This run uses the IHP SG13G2 PDK with a modified .lib file. The gates' delay, capacitance and power values were changed, so the results differ from those of the original IHP SG13G2. The other PDK files (.lef, .gds, wire RC) are unchanged.

--- src/rtl/btn_pkg.sv ---
// Shared definitions for the button conditioner: one-shot FSM states and
// debounce-length defaults for simulation and for the 50 MHz board build.
package btn_pkg;

   typedef enum logic [1:0] {
      S_IDLE  = 2'd0,
      S_PULSE = 2'd1,
      S_HOLD  = 2'd2,
      S_RSVD  = 2'd3
   } state_t;

   localparam int NUM_BTN_DEFAULT = 3;
   localparam int DEBOUNCE_SIM    = 4;
   localparam int DEBOUNCE_BOARD  = 500000;

endpackage

--- src/rtl/btn_channel.sv ---
// One button channel: 2-FF synchronizer, counting debouncer and a one-shot
// FSM that turns each accepted press into a single-cycle pulse.
// btn_n is active-low; held/pulse are active-high and registered.
module btn_channel
   import btn_pkg::*;
#(
   parameter int DEBOUNCE_CYCLES = DEBOUNCE_SIM
)(
   input  logic clk,
   input  logic rst,
   input  logic btn_n,
   output logic pulse,
   output logic held
);

   localparam int CW = $clog2(DEBOUNCE_CYCLES + 1);
   localparam logic [CW-1:0] C_LAST = CW'(DEBOUNCE_CYCLES - 1);

   logic          r_sync1;
   logic          r_sync2;
   logic [CW-1:0] r_count;
   logic          r_debN;
   logic          r_debNDly;
   state_t        r_state;
   state_t        w_stateNext;
   logic          r_pulse;
   logic          r_held;
   logic          w_pulseNext;
   logic          w_heldNext;
   logic          w_pressed;
   logic          w_releaseEdge;

   // Bring the asynchronous button into the clock domain; only r_sync2 is used.
   always_ff @(posedge clk or negedge rst) begin
      if (!rst) begin
         r_sync1 <= 1'b1;
         r_sync2 <= 1'b1;
      end else begin
         r_sync1 <= btn_n;
         r_sync2 <= r_sync1;
      end
   end

   // Accept a new level only after it has differed from the debounced value for
   // DEBOUNCE_CYCLES consecutive clocks; any bounce back restarts the count.
   // r_debNDly lets the FSM see the clock in which a release was accepted.
   always_ff @(posedge clk or negedge rst) begin
      if (!rst) begin
         r_count   <= '0;
         r_debN    <= 1'b1;
         r_debNDly <= 1'b1;
      end else begin
         r_debNDly <= r_debN;
         if (r_sync2 == r_debN) begin
            r_count <= '0;
         end else if (r_count == C_LAST) begin
            r_debN  <= r_sync2;
            r_count <= '0;
         end else begin
            r_count <= r_count + 1'b1;
         end
      end
   end

   assign w_pressed     = ~r_debN;
   assign w_releaseEdge = ~r_debNDly & r_debN;

   // Next state and next registered outputs. Leaving S_HOLD normally needs only
   // a released level, but after reset (held still 0) it waits for an actual
   // accepted release, so a button held through reset cannot produce a pulse.
   always_comb begin
      w_stateNext = r_state;
      w_pulseNext = 1'b0;
      w_heldNext  = r_held;
      case (r_state)
         S_IDLE: begin
            if (w_pressed) begin
               w_stateNext = S_PULSE;
            end
         end
         S_PULSE: begin
            w_stateNext = S_HOLD;
         end
         S_HOLD: begin
            if (r_held ? !w_pressed : w_releaseEdge) begin
               w_stateNext = S_IDLE;
            end
         end
         default: begin
            w_stateNext = S_HOLD;
         end
      endcase
      if (w_stateNext == S_PULSE) begin
         w_pulseNext = 1'b1;
         w_heldNext  = 1'b1;
      end else if (w_stateNext == S_IDLE) begin
         w_heldNext  = 1'b0;
      end
   end

   // State register with registered pulse/held outputs.
   always_ff @(posedge clk or negedge rst) begin
      if (!rst) begin
         r_state <= S_HOLD;
         r_pulse <= 1'b0;
         r_held  <= 1'b0;
      end else begin
         r_state <= w_stateNext;
         r_pulse <= w_pulseNext;
         r_held  <= w_heldNext;
      end
   end

   assign pulse = r_pulse;
   assign held  = r_held;

endmodule

--- src/rtl/btn_conditioner.sv ---
// Conditions NUM_BTN raw active-low pushbuttons into clean one-cycle press
// pulses plus debounced held levels; channels are fully independent.
module btn_conditioner
   import btn_pkg::*;
#(
   parameter int NUM_BTN         = NUM_BTN_DEFAULT,
   parameter int DEBOUNCE_CYCLES = DEBOUNCE_SIM
)(
   input  logic               clk,
   input  logic               rst,
   input  logic [NUM_BTN-1:0] btn_n,
   output logic [NUM_BTN-1:0] pulse,
   output logic [NUM_BTN-1:0] held
);

   for (genvar g = 0; g < NUM_BTN; g++) begin : g_chan
      btn_channel #(
         .DEBOUNCE_CYCLES (DEBOUNCE_CYCLES)
      ) u_chan (
         .clk   (clk),
         .rst   (rst),
         .btn_n (btn_n[g]),
         .pulse (pulse[g]),
         .held  (held[g])
      );
   end

endmodule

--- config.mk ---
export PLATFORM = ihp-sg13g2
export DESIGN_NAME = btn_conditioner
export DESIGN_NICKNAME = d
export VERILOG_FILES = /design/src/rtl/btn_pkg.sv /design/src/rtl/btn_channel.sv /design/src/rtl/btn_conditioner.sv
export SDC_FILE = /design/constraint.sdc
export NUM_CORES = 1
export LEC_CHECK = 0
export ABC_AREA = 1
export BUFFER_PORTS_ARGS = -buffer_cell sg13g2_buf_4
export CORE_ASPECT_RATIO = 0.8
export CORE_MARGIN = 17
export CORE_UTILIZATION = 31
export DETAILED_ROUTE_END_ITERATION = 10
export LIB_FILES = /design/modified/sg13g2_stdcell_typ_1p20V_25C.lib
export PLACE_DENSITY = 0.49
export SYNTH_ARGS = -nofsm -noshare
export SYNTH_HDL_FRONTEND = slang
export SYNTH_SLANG_ARGS = --single-unit
--- constraint.sdc ---
create_clock -name clk -period 0.8 [get_ports clk]
set_input_delay 0.12 -clock clk [delete_from_list [all_inputs] [get_ports clk]]
set_output_delay 0.12 -clock clk [all_outputs]
set_load 0.005 [all_outputs]
--- ihp-sg13g2_excerpts/config.mk ---
# From ihp-sg13g2/config.mk (excerpt)
# A value set with ?= is a default, which the design's own settings replace.
export DONT_USE_CELLS += \
sg13g2_lgcp_1 \
sg13g2_sighold \
sg13g2_slgcp_1 \
sg13g2_dfrbp_2
export CORE_MARGIN ?= 17.5
export PLACE_DENSITY ?= 0.65
export MIN_ROUTING_LAYER    ?= Metal2
export MAX_ROUTING_LAYER    ?= Metal5
--- ihp-sg13g2_excerpts/tech.lef ---
# From ihp-sg13g2/lef/sg13g2_tech.lef (excerpt)
LAYER Metal2
  TYPE ROUTING ;
  DIRECTION VERTICAL ;
  PITCH 0.48 ;
  WIDTH 0.20 ;
END Metal2
LAYER Metal3
  TYPE ROUTING ;
  DIRECTION HORIZONTAL ;
  PITCH 0.42 ;
  WIDTH 0.20 ;
END Metal3
LAYER Metal4
  TYPE ROUTING ;
  DIRECTION VERTICAL ;
  PITCH 0.48 ;
  WIDTH 0.20 ;
END Metal4
LAYER Metal5
  TYPE ROUTING ;
  DIRECTION HORIZONTAL ;
  PITCH 0.42 ;
  WIDTH 0.20 ;
END Metal5
# From ihp-sg13g2/lef/sg13g2_stdcell.lef (excerpt)
SITE CoreSite
  CLASS CORE ;
  SIZE 0.48 BY 3.78 ;
END CoreSite
--- ihp-sg13g2_excerpts/setRC.tcl ---
# From ihp-sg13g2/setRC.tcl (excerpt)
# kohm/um and pF/um, for estimates until the routed wires are extracted.
set_layer_rc -layer Metal2 -resistance 2.53519E-03 -capacitance 1.69121E-04
set_layer_rc -layer Metal3 -resistance 1.54329E-03 -capacitance 1.82832E-04
set_layer_rc -layer Metal4 -resistance 6.31424E-04 -capacitance 1.66454E-04
set_layer_rc -layer Metal5 -resistance 6.84051E-04 -capacitance 8.57431E-05
set_wire_rc -signal -resistance 2.07259E-03 -capacitance 1.73072E-04
set_wire_rc -clock -resistance 2.48603E-03 -capacitance 1.44812E-04
--- ihp-sg13g2_excerpts/modified/cells.lib ---
/* modified .lib: these are not the original PDK's values */
/* Excerpt of the modified library that the flow read. It holds, for a selection of cell families,
   the type with the most total area after synthesis (run 1). It also covers part of the worst setup
   path after layout (run 1). Some of that path's arcs have their delay table, with only the index
   points near the path's slews and loads. The other tables are samples, cut to their first index
   points. Everything else is left out. */
/* /design/modified/sg13g2_stdcell_typ_1p20V_25C.lib (modified) */
library (sg13g2_stdcell_typ_1p20V_25C) {
  delay_model : table_lookup;
  capacitive_load_unit (1,pf);
  leakage_power_unit : "1pW";
  time_unit : "1ns";
  voltage_unit : "1V";
  nom_voltage : 1.2;
  power_lut_template (POWER_7x7ds1) {
    variable_1 : input_transition_time;
    variable_2 : total_output_net_capacitance;
  }
  lu_table_template (TIMING_DELAY_7x7ds1) {
    variable_1 : input_net_transition;
    variable_2 : total_output_net_capacitance;
  }
  power_lut_template (passive_POWER_7x1ds1) {
    variable_1 : input_transition_time;
  }
  cell (sg13g2_a21oi_2) {
    area : 14.5152;
    cell_leakage_power : 157.973;
    pin (Y) {
      direction : "output";
      function : "!((A1*A2)+B1)";
      timing () {
        related_pin : "A1";
        timing_sense : negative_unate;
        timing_type : combinational;
        cell_rise (TIMING_DELAY_7x7ds1) {
          index_1 ("0.0186, 0.0966");
          index_2 ("0.001, 0.0468, 0.078");
          values ( \
            "0.0567766, 0.237432, 0.357773", \
            "0.0895062, 0.280488, 0.401441" \
          );
        }
      }
    }
    pin (A1) {
      direction : "input";
      capacitance : 0.0045923;
      rise_capacitance : 0.00454891;
      fall_capacitance : 0.00463569;
    }
    pin (A2) {
      direction : "input";
      capacitance : 0.00480342;
      rise_capacitance : 0.00487537;
      fall_capacitance : 0.00473147;
    }
    pin (B1) {
      direction : "input";
      capacitance : 0.00445569;
      rise_capacitance : 0.0045675;
      fall_capacitance : 0.00434386;
    }
  }
  cell (sg13g2_and2_1) {
    area : 9.072;
    cell_leakage_power : 57.7962;
    pin (X) {
      direction : "output";
      function : "(A*B)";
      timing () {
        related_pin : "A";
        timing_sense : positive_unate;
        timing_type : combinational;
        cell_rise (TIMING_DELAY_7x7ds1) {
          index_1 ("0.0186, 0.0966, 0.174");
          index_2 ("0.001, 0.0234, 0.039");
          values ( \
            "0.0662975, 0.135082, 0.178785", \
            "0.0984872, 0.168245, 0.211872", \
            "0.119611, 0.190195, 0.234048" \
          );
        }
      }
    }
    pin (A) {
      direction : "input";
      capacitance : 0.00195777;
      rise_capacitance : 0.00195916;
      fall_capacitance : 0.00195637;
    }
    pin (B) {
      direction : "input";
      capacitance : 0.00195281;
      rise_capacitance : 0.00199391;
      fall_capacitance : 0.00191171;
    }
  }
  cell (sg13g2_buf_1) {
    area : 7.2576;
    cell_leakage_power : 82.7377;
    pin (X) {
      direction : "output";
      function : "A";
    }
    pin (A) {
      direction : "input";
      capacitance : 0.00208232;
      rise_capacitance : 0.00210931;
      fall_capacitance : 0.00205533;
    }
  }
  cell (sg13g2_buf_4) {
    area : 14.5152;
    pin (X) {
      direction : "output";
      function : "A";
      timing () {
        related_pin : "A";
        timing_sense : positive_unate;
        timing_type : combinational;
        cell_rise (TIMING_DELAY_7x7ds1) {
          index_1 ("0.0186, 0.0966");
          index_2 ("0.001, 0.0936");
          values ( \
            "0.0907043, 0.187484", \
            "0.144079, 0.242373" \
          );
        }
      }
    }
    pin (A) {
      direction : "input";
      capacitance : 0.00340598;
      rise_capacitance : 0.00355046;
      fall_capacitance : 0.0032615;
    }
  }
  cell (sg13g2_dfrbpq_1) {
    area : 48.9888;
    cell_leakage_power : 209.312;
    pin (Q) {
      direction : "output";
      function : "IQ";
      timing () {
        related_pin : "CLK";
        timing_sense : non_unate;
        timing_type : rising_edge;
        cell_rise (TIMING_DELAY_7x7ds1) {
          index_1 ("0.0186, 0.0966");
          index_2 ("0.001, 0.0234");
          values ( \
            "0.151623, 0.214909", \
            "0.188067, 0.251911" \
          );
        }
      }
    }
    pin (CLK) {
      direction : "input";
      capacitance : 0.00246502;
      rise_capacitance : 0.00264272;
      fall_capacitance : 0.00225769;
      internal_power () {
        rise_power (passive_POWER_7x1ds1) {
          index_1 ("0.0186, 0.0966, 0.174");
          values ( \
            "0.0160179, 0.0154577, 0.015496" \
          );
        }
      }
    }
    pin (D) {
      direction : "input";
      capacitance : 0.00126346;
      rise_capacitance : 0.00125448;
      fall_capacitance : 0.00127245;
    }
    pin (RESET_B) {
      direction : "input";
      capacitance : 0.00452713;
      rise_capacitance : 0.00453597;
      fall_capacitance : 0.00451976;
    }
    ff (IQ,IQN) {
      clear : "RESET_B'";
      clocked_on : "CLK";
      next_state : "D";
    }
  }
  cell (sg13g2_inv_1) {
    area : 5.4432;
    cell_leakage_power : 23.3112;
    pin (Y) {
      direction : "output";
      function : "!(A)";
      timing () {
        related_pin : "A";
        timing_sense : negative_unate;
        timing_type : combinational;
        cell_rise (TIMING_DELAY_7x7ds1) {
          index_1 ("0.0186, 0.0966, 0.174");
          index_2 ("0.001, 0.0234");
          values ( \
            "0.0201534, 0.083199", \
            "0.0390367, 0.124831", \
            "0.0484701, 0.157809" \
          );
        }
      }
      internal_power () {
        related_pin : "A";
        rise_power (POWER_7x7ds1) {
          index_1 ("0.0186, 0.0966");
          index_2 ("0.001, 0.0234");
          values ( \
            "0.00285454, 0.00367076", \
            "0.00285369, 0.0032164" \
          );
        }
      }
    }
    pin (A) {
      direction : "input";
      capacitance : 0.0025807;
      rise_capacitance : 0.00262728;
      fall_capacitance : 0.00253414;
    }
  }
  cell (sg13g2_nor2_1) {
    area : 7.2576;
    cell_leakage_power : 60.5342;
    pin (Y) {
      direction : "output";
      function : "!(A+B)";
      timing () {
        related_pin : "A";
        timing_sense : negative_unate;
        timing_type : combinational;
        cell_rise (TIMING_DELAY_7x7ds1) {
          index_1 ("0.0186, 0.0966");
          index_2 ("0.001, 0.0234");
          values ( \
            "0.0436258, 0.179834", \
            "0.068235, 0.212202" \
          );
        }
      }
      internal_power () {
        related_pin : "B";
        rise_power (POWER_7x7ds1) {
          index_1 ("0.0186, 0.0966");
          index_2 ("0.001, 0.0234, 0.039");
          values ( \
            "0.00221144, 0.00262507, 0.00262755", \
            "0.00212886, 0.0023743, 0.00240947" \
          );
        }
      }
    }
    pin (A) {
      direction : "input";
      capacitance : 0.00273661;
      rise_capacitance : 0.00271096;
      fall_capacitance : 0.00276226;
    }
    pin (B) {
      direction : "input";
      capacitance : 0.00262715;
      rise_capacitance : 0.00269349;
      fall_capacitance : 0.00256081;
    }
  }
  cell (sg13g2_o21ai_1) {
    area : 9.072;
    cell_leakage_power : 103.845;
    pin (Y) {
      direction : "output";
      function : "!((A1+A2)*B1)";
      timing () {
        related_pin : "A1";
        timing_sense : negative_unate;
        timing_type : combinational;
        cell_rise (TIMING_DELAY_7x7ds1) {
          index_1 ("0.0186, 0.0966");
          index_2 ("0.001, 0.0234");
          values ( \
            "0.0748625, 0.250462", \
            "0.10679, 0.286756" \
          );
        }
      }
    }
    pin (A1) {
      direction : "input";
      capacitance : 0.00252866;
      rise_capacitance : 0.00259813;
      fall_capacitance : 0.00245919;
    }
    pin (A2) {
      direction : "input";
      capacitance : 0.00250545;
      rise_capacitance : 0.00264566;
      fall_capacitance : 0.00236525;
    }
    pin (B1) {
      direction : "input";
      capacitance : 0.00240722;
      rise_capacitance : 0.00247472;
      fall_capacitance : 0.00233973;
    }
  }
  cell (sg13g2_xor2_1) {
    area : 14.5152;
    cell_leakage_power : 127.524;
    pin (X) {
      direction : "output";
      function : "(A^B)";
      timing () {
        related_pin : "A";
        timing_sense : non_unate;
        timing_type : combinational;
        cell_rise (TIMING_DELAY_7x7ds1) {
          index_1 ("0.0186, 0.0966, 0.174");
          index_2 ("0.001, 0.0234, 0.039");
          values ( \
            "0.0522663, 0.169694, 0.250119", \
            "0.0777322, 0.199153, 0.27984", \
            "0.0933165, 0.223951, 0.305314" \
          );
        }
      }
    }
    pin (A) {
      direction : "input";
      capacitance : 0.00442386;
      rise_capacitance : 0.00447651;
      fall_capacitance : 0.0043712;
    }
    pin (B) {
      direction : "input";
      capacitance : 0.00395442;
      rise_capacitance : 0.00401691;
      fall_capacitance : 0.00389193;
    }
  }
}
(results with the modified .lib)
# Cells and area after synthesis (run 1), for the excerpt's cell types
[synth_cells_by_type]
columns = ["cell_type", "count", "total_area_um2"]
rows = [
  ["dfrbpq_1", 30, 1469.7],
  ["inv_1", 25, 136.1],
  ["nor2_1", 17, 123.4],
  ["buf_1", 6, 43.5],
  ["a21oi_2", 2, 29.0],
  ["xor2_1", 2, 29.0],
  ["and2_1", 3, 27.2],
  ["o21ai_1", 1, 9.1],
  ["other types (9)", 23, 248.6],
  ["all cells", 109, 2115.6],
]

# Slew, load and delay along the final worst setup path (run 1)
# Loads are pin plus wire capacitance. Wire resistance can move a delay away from a plain table lookup.
[layout_launch]
path_type = "reg2out"
launch_clock_arrival_ns = 0.2752
[layout_arcs]
columns = ["cell_type", "pins", "edges", "input_wire_delay_ns", "in_slew_ns", "fanout", "load_pF", "arc_delay_ns", "out_arrival_ns"]
rows = [
  ["dfrbpq_1", "CLK->Q", "rise->rise", 0.0000, 0.0430, 3, 0.0154, 0.2038, 0.4790],
  ["buf_4", "A->X", "rise->rise", 0.0001, 0.0687, 1, 0.0076, 0.1320, 0.6111],
]
[layout_capture]
arrival_ns = 0.6112
t_required_ns = 0.6800
slack_ns = 0.0688

(results with the modified .lib)
==> results of run 1 <==
## repair_timing
item,in CTS,in global routing
endpoints found under the hold margin,3,0
resized for setup,0,0
hold buffers,3,0
## area by class of cell
cell class              instances  area, µm²
fillers                       412       4140
flip-flops and latches         30       1470
multi-input cells              47        459
repair buffers                 17        229
inverters                      26        143
clock buffers                   9        131
clock inverters                 2       10.9
## worst reg2reg max path: cells and delay by family (launching register included)
family / cells / stage delay, ns
DFF: 1 / 0.22
and+or+nand+nor: 3 / 0.16
AOI/OAI and AO/OA: 1 / 0.10
buffers and inverters: 2 / 0.06
## metrics by stage
step / hold slack (ns) / setup WS [ns]
after floorplan: 0.169 / 0.222
after global placement: 0.180 / 0.186
after detailed placement: 0.178 / 0.161
after CTS: 0.0373 / 0.0455
after global routing: 0.0217 / 0.00342
final: 0.0456 / 0.0688
## power by group through the flow
stage | Clock (µW) | Combinational [µW] | Sequential, µW
after CTS | 943 | 958 | 4090
after detailed placement | 0 | 936 | 4120
final | 916 | 939 | 4080
after floorplan | 0 | 677 | 4060
after global placement | 0 | 909 | 4110
after global routing | 1010 | 1040 | 4130
## metal layers
layer,up-vias,GRT usage (%)
Metal1,387,-
Metal2,277,7.52
Metal4,0,0
Metal5,-,0
Metal3,0,4.69
## path summary, 6_finish.rpt
kind	to	from	slack (ns)	depth (start not counted)
max	pulse[1]	g_chan[1].u_chan.r_state[0]$_DFF_PN0_	0.07	1
max reg2reg	g_chan[0].u_chan.held$_DFFE_PN0P_	g_chan[0].u_chan.r_debN$_DFFE_PN1P_	0.15	6
min in group clk	g_chan[2].u_chan.r_sync2$_DFF_PN1_	g_chan[2].u_chan.r_sync1$_DFF_PN1_	0.19	0
min reg2reg	g_chan[2].u_chan.r_sync2$_DFF_PN1_	g_chan[2].u_chan.r_sync1$_DFF_PN1_	0.19	0
max in group asynchronous	g_chan[0].u_chan.r_sync2$_DFF_PN1_	rst	0.48	2
min	g_chan[2].u_chan.r_sync2$_DFF_PN1_	rst	0.05	1
## flip-flops by register name (all words and copies together), names as in the netlist
| register | cells |
|---|---|
| g_chan.u_chan.held | 3 |
| g_chan.u_chan.pulse | 1 |
| g_chan.u_chan.r_count | 9 |
| g_chan.u_chan.r_debN | 3 |
| g_chan.u_chan.r_debNDly | 3 |
| g_chan.u_chan.r_state | 5 |
| g_chan.u_chan.r_sync1 | 3 |
| g_chan.u_chan.r_sync2 | 3 |
## cells by family after synthesis
| logic type | count (synthesis) | synth area share [%] |
|---|---|---|
| flip-flops | 30 | 69.5 |
| AO/OA/AOI/OAI | 6 | 3.09 |
| AND/OR/NAND/NOR | 38 | 16.6 |
| XOR/XNOR | 3 | 2.06 |
| buffers and inverters | 32 | 8.83 |
## cell usage after synthesis
cell type | count | area share, %
a21oi_1 | 3 | 1.3
a21oi_2 | 2 | 1.4
and2_1 | 3 | 1.3
and2_2 | 1 | 0.51
buf_1 | 6 | 2.1
dfrbpq_1 | 30 | 69
inv_1 | 25 | 6.4
inv_2 | 1 | 0.34
nor2_1 | 17 | 5.8
nor2_2 | 3 | 1.5
nor2b_1 | 1 | 0.43
nor2b_2 | 4 | 2.4
nor3_1 | 7 | 3.0
nor3_2 | 2 | 1.5
o21ai_1 | 1 | 0.43
xnor2_1 | 1 | 0.69
xor2_1 | 2 | 1.4
## layout by cell type (no fill, tap or decap), drive strengths merged
cell / netlist / layout
o21ai: 1 / 1
xor2: 2 / 2
xnor2: 1 / 1
nor3: 9 / 9
dlygate4sd3: 0 / 3
dfrbpq: 30 / 30
inv: 26 / 28
buf: 6 / 23
a21oi: 5 / 5
nor2: 20 / 20
nor2b: 5 / 5
and2: 4 / 4
==> flow_summary.toml, run 1 <==
[floorplan]
core_area_um2 = 6580
die_width_um = 126
die_y_um = 108
rows = 19
dieArea_um2 = 13600
n_tap_cell = 0
ioPinCount = 11
start_util_pct = 32.1

[power_and_ir_drop]
internal_power_uw = 5080
clkPwrFrac_pct = 15.4
p_sw_share_pct = 14.3
p_sw_uw = 850
finalPower_uw = 5930
peakVddDrop_mv = 7.43
power_density_nw_per_um2 = 2430
p_leak_uw = 0.111
p_comb_share_pct = 15.8
seq_power_share_pct = 68.7

[cts]
cts.clk_slew.worst_paths_ns = 0.05
h-tree-depth = 3
numCtsBuffers = 9
clock-root-buffer = "buf_4"
cts_setup_buffers = 0
clk_latency_ns = 0.28
tritoncts = "built"
cts.sinks = 30
clockBufferDepth = 2

[grt]
track_usage_pct = 2.95
grt_overflow = 0
grt_max_degree = 9
first_global_vias = 706
grt_pass1_wl_um = 4090
antenna_found_initial = 0

[setup_path]
startpoint_type = "register"
crit_path_cell_trace = "buf_4"
crit_path_max_fanout = 3
max_stage_delay_ns = 0.20
worst-path-buf-inv = 1
slowest_stage = "dfrbpq_1"
crit_type = "reg -> out"
cp.required_ns = 0.68
cp_top_family = "flip-flops"
worst-endpoint-arrival_ns = 0.61
cp-end-kind = "output port"

[yosys]
ys_seq_elements = 30
yosysSeqAreaShare_pct = 69.5
syn-instance-count = 109
ys_types = 17
ys_warn_count = 1
syn_area_um2 = 2120
synth_fp_nets = 114
avgSynthCellArea_um2 = 19.4

[drt]
wl_metal4_um = 0
antenna_left = 0
routed-wl-metal3_um = 1020
wl_metal2_um = 1430
viasPerCell = 5.07
routed_wl_um = 2450
vias = 664
wl_per_cell_um = 18.7
drt_iter0_markers = 11
firstDrtPassIters = 4
drc = 0
highest_layer = "Metal3"

[sta]
fanout_violations = 0
fin_crit_ns = 0.731
hold_viol = 0
slew_violations = 0
fin_crit_sh_pct = 91.4
tightest_slew_ns = 0.192
rsz0062_at_grt = "false"
setup_tns_ns = 0
skew_ns = 0.00467
fmax_mhz = 1370
setup_viol = 0
slew_headroom_pct = 92.3

[finish]
n_antenna_cell = 0
nets = 136
area_growth_pct = 15.4
drive_above_1_share_pct = 26.7
fin_util_pct = 37.1
finalInstanceArea_um2 = 2440
layoutNonFillerInstCount = 131

[place]
numPortBuffers = 10
place_congestion = 0.453
hpwl_um = 1760
placed_cell_area_um2 = 2250
dp_cells = 117

[min_path]
hold_path.class = "in -> async"

[status]
status = "completed"

[job]
drv_cap = 0
No activity file was read; power rests on OpenSTA's default activity.
==> run 2: changes to the inputs <==
- BUFFER_PORTS_ARGS: -buffer_cell sg13g2_buf_4 -> default
- DONT_BUFFER_PORTS: default -> 1
- PLACE_DENSITY: 0.49 -> 0.47
- RECOVER_POWER: default -> 25
(results with the modified .lib)
==> run 2 against run 1 <==
Compared with the run above:
- the flow now finishes with violations (hold timing)
- highest routed layer unchanged
- maximum frequency up 14%
- critical path depth is 5 higher
- largest cell class unchanged
- global-route usage is 0.12 points lower
- critical path type is now reg -> reg
==> flow_summary.toml, run 2 (synthesis results as in run 1) <==
[setup_path]
crit_path_cell_trace = "nor2_2, inv_1, nor2_1, nor2_1, a21oi_1, inv_1"
worst-path-buf-inv = 2
cp.required_ns = 0.97
cp-startpoint = "g_chan[0].u_chan.r_debN$_DFFE_PN1P_"
worst-endpoint-arrival_ns = 0.81
crit_path_max_fanout = 5
max_stage_delay_ns = 0.22
crit_type = "reg -> reg"
cp_top_family = "flip-flops"
slowest_stage = "dfrbpq_1"
cp-end-kind = "register"
rr_startpoint = "g_chan[0].u_chan.r_debN$_DFFE_PN1P_"
startpoint_type = "register"

[power_and_ir_drop]
p_leak_uw = 0.113
peakVddDrop_mv = 7.69
power_density_nw_per_um2 = 2520

[finish]
area_growth_pct = 6.95
layout_commonest_cell = "dfrbpq_1"
nets = 122
multiInputGateArea_um2 = 459
drive_above_1_share_pct = 18.8
final_cell_mix = "dfrbpq_1 (30), inv_1 (27), nor2_1 (17), buf_4 (9), nor3_1 (7)"
fillers = 423
largest_register = "g_chan.u_chan.r_count"
seq_area_um2 = 1470
n_antenna_cell = 0
top_regs = "g_chan.u_chan.r_count: 9 flops, g_chan.u_chan.r_state: 5 flops"
largest_reg_flops = 9
layoutNonFillerInstCount = 117

[sta]
skew_ns = 0.00189
tightest_slew_ns = 0.122
rsz0062_at_grt = "false"
slew_violations = 0
fin_crit_ns = 0.643
setup_viol = 0
fmax_mhz = 1560
holdWs_ns = -0.0641
setup_tns_ns = 0
fin_crit_sh_pct = 80.3
slew_headroom_pct = 95.1
hold_viol = 30
fanout_violations = 0

[grt]
first_global_vias = 660
grt_pass1_wl_um = 3870
track_usage_pct = 2.83
antenna_found_initial = 0
grt_overflow = 0
grt_max_degree = 31

[cts]
postCtsHoldBufs = 3
clk_latency_ns = 0.28
cts_resized = 0
cts.clk_slew.worst_paths_ns = 0.05
numCtsBuffers = 9
tritoncts = "built"
clockBufferDepth = 2
clock-root-buffer = "buf_4"
h-tree-depth = 3
cts.sinks = 30
cts_setup_buffers = 0

[status]
status = "finished with violations"
violations = "hold timing"

[drt]
viasPerCell = 5.31
vias = 621
firstDrtPassIters = 3
wl_per_cell_um = 19.1
drt_iter0_markers = 31
routed-wl-metal3_um = 981
drc = 0
routed_wl_um = 2230
wl_metal4_um = 0
antenna_left = 0
wl_metal2_um = 1250

[floorplan]
n_tap_cell = 0
start_util_pct = 32.1
dieArea_um2 = 13600
core_area_um2 = 6580
die_y_um = 108
die_width_um = 126
rows = 19
ioPinCount = 11

[min_path]
hold_path.class = "in -> async"

[job]
drv_cap = 0

[place]
hpwl_um = 1540
numPortBuffers = 0
dp_cells = 103
place_congestion = 0.457
run 2: cell types whose count changed in the layout (fill, tap and decap cells not counted):
cell | before | now
buf_2 | 3 | 0
buf_4 | 19 | 9
buf_1 | 1 | 0
run 2: final timing paths:
check                                                       end  slack, ns  cells after the start
min reg2reg                  g_chan[1].u_chan.r_sync2$_DFF_PN1_       0.19                      0
min in group clk             g_chan[1].u_chan.r_sync2$_DFF_PN1_       0.19                      0
max reg2reg                   g_chan[0].u_chan.held$_DFFE_PN0P_       0.16                      6
min                          g_chan[2].u_chan.r_sync1$_DFF_PN1_      -0.06                      0
max in group asynchronous  g_chan[0].u_chan.r_debNDly$_DFF_PN1_       0.84                      0
max                           g_chan[0].u_chan.held$_DFFE_PN0P_       0.16                      6
run 2: area by class of cell:
class / instances / area share, %
Clock buffer: 9 / 5.77
Inverter: 26 / 6.34
Multi-Input combinational cell: 47 / 20.3
Timing Repair Buffer: 3 / 2.17
Sequential cell: 30 / 65.0
Clock inverter: 2 / 0.481
run 2: power breakdown:
part           internal (µW)  switching [µW]
clock network            597             307
registers               3910             182
logic                    398             301
total                   4900             790
run 2: worst register-to-register path, delay by kind of cell, from the launching register on:
family | cells | stage delay, ns
DFF | 1 | 0.22
and+or+nand+nor | 3 | 0.14
AOI/OAI and AO/OA | 1 | 0.09
buffers and inverters | 2 | 0.07
run 2: through the flow:
stage | setup slack, ns | util [%] | hold WS, ns | instance area, µm² | power, µW
2_1_floorplan | 0.222 | - | 0.169 | 2120 | 4740
3_3_place_gp | 0.190 | 31.5 | 0.172 | 2070 | 4790
3_5_place_dp | 0.160 | 31.5 | 0.170 | 2070 | 4830
4_1_cts | 0.142 | 34.4 | -0.0755 | 2260 | 5750
5_1_grt | 0.0690 | 34.4 | -0.0947 | 2260 | 5940
6_report | 0.157 | 34.4 | -0.0641 | 2260 | 5690
run 2: layer usage:
layer   vias to the layer above  GRT usage (%)  part of all wire, %
Metal2                      262           7.01                   56
Metal4                        0              0                    0
Metal5                        -              0                    0
Metal3                        0           4.64                   44
Metal1                      359              -                    -
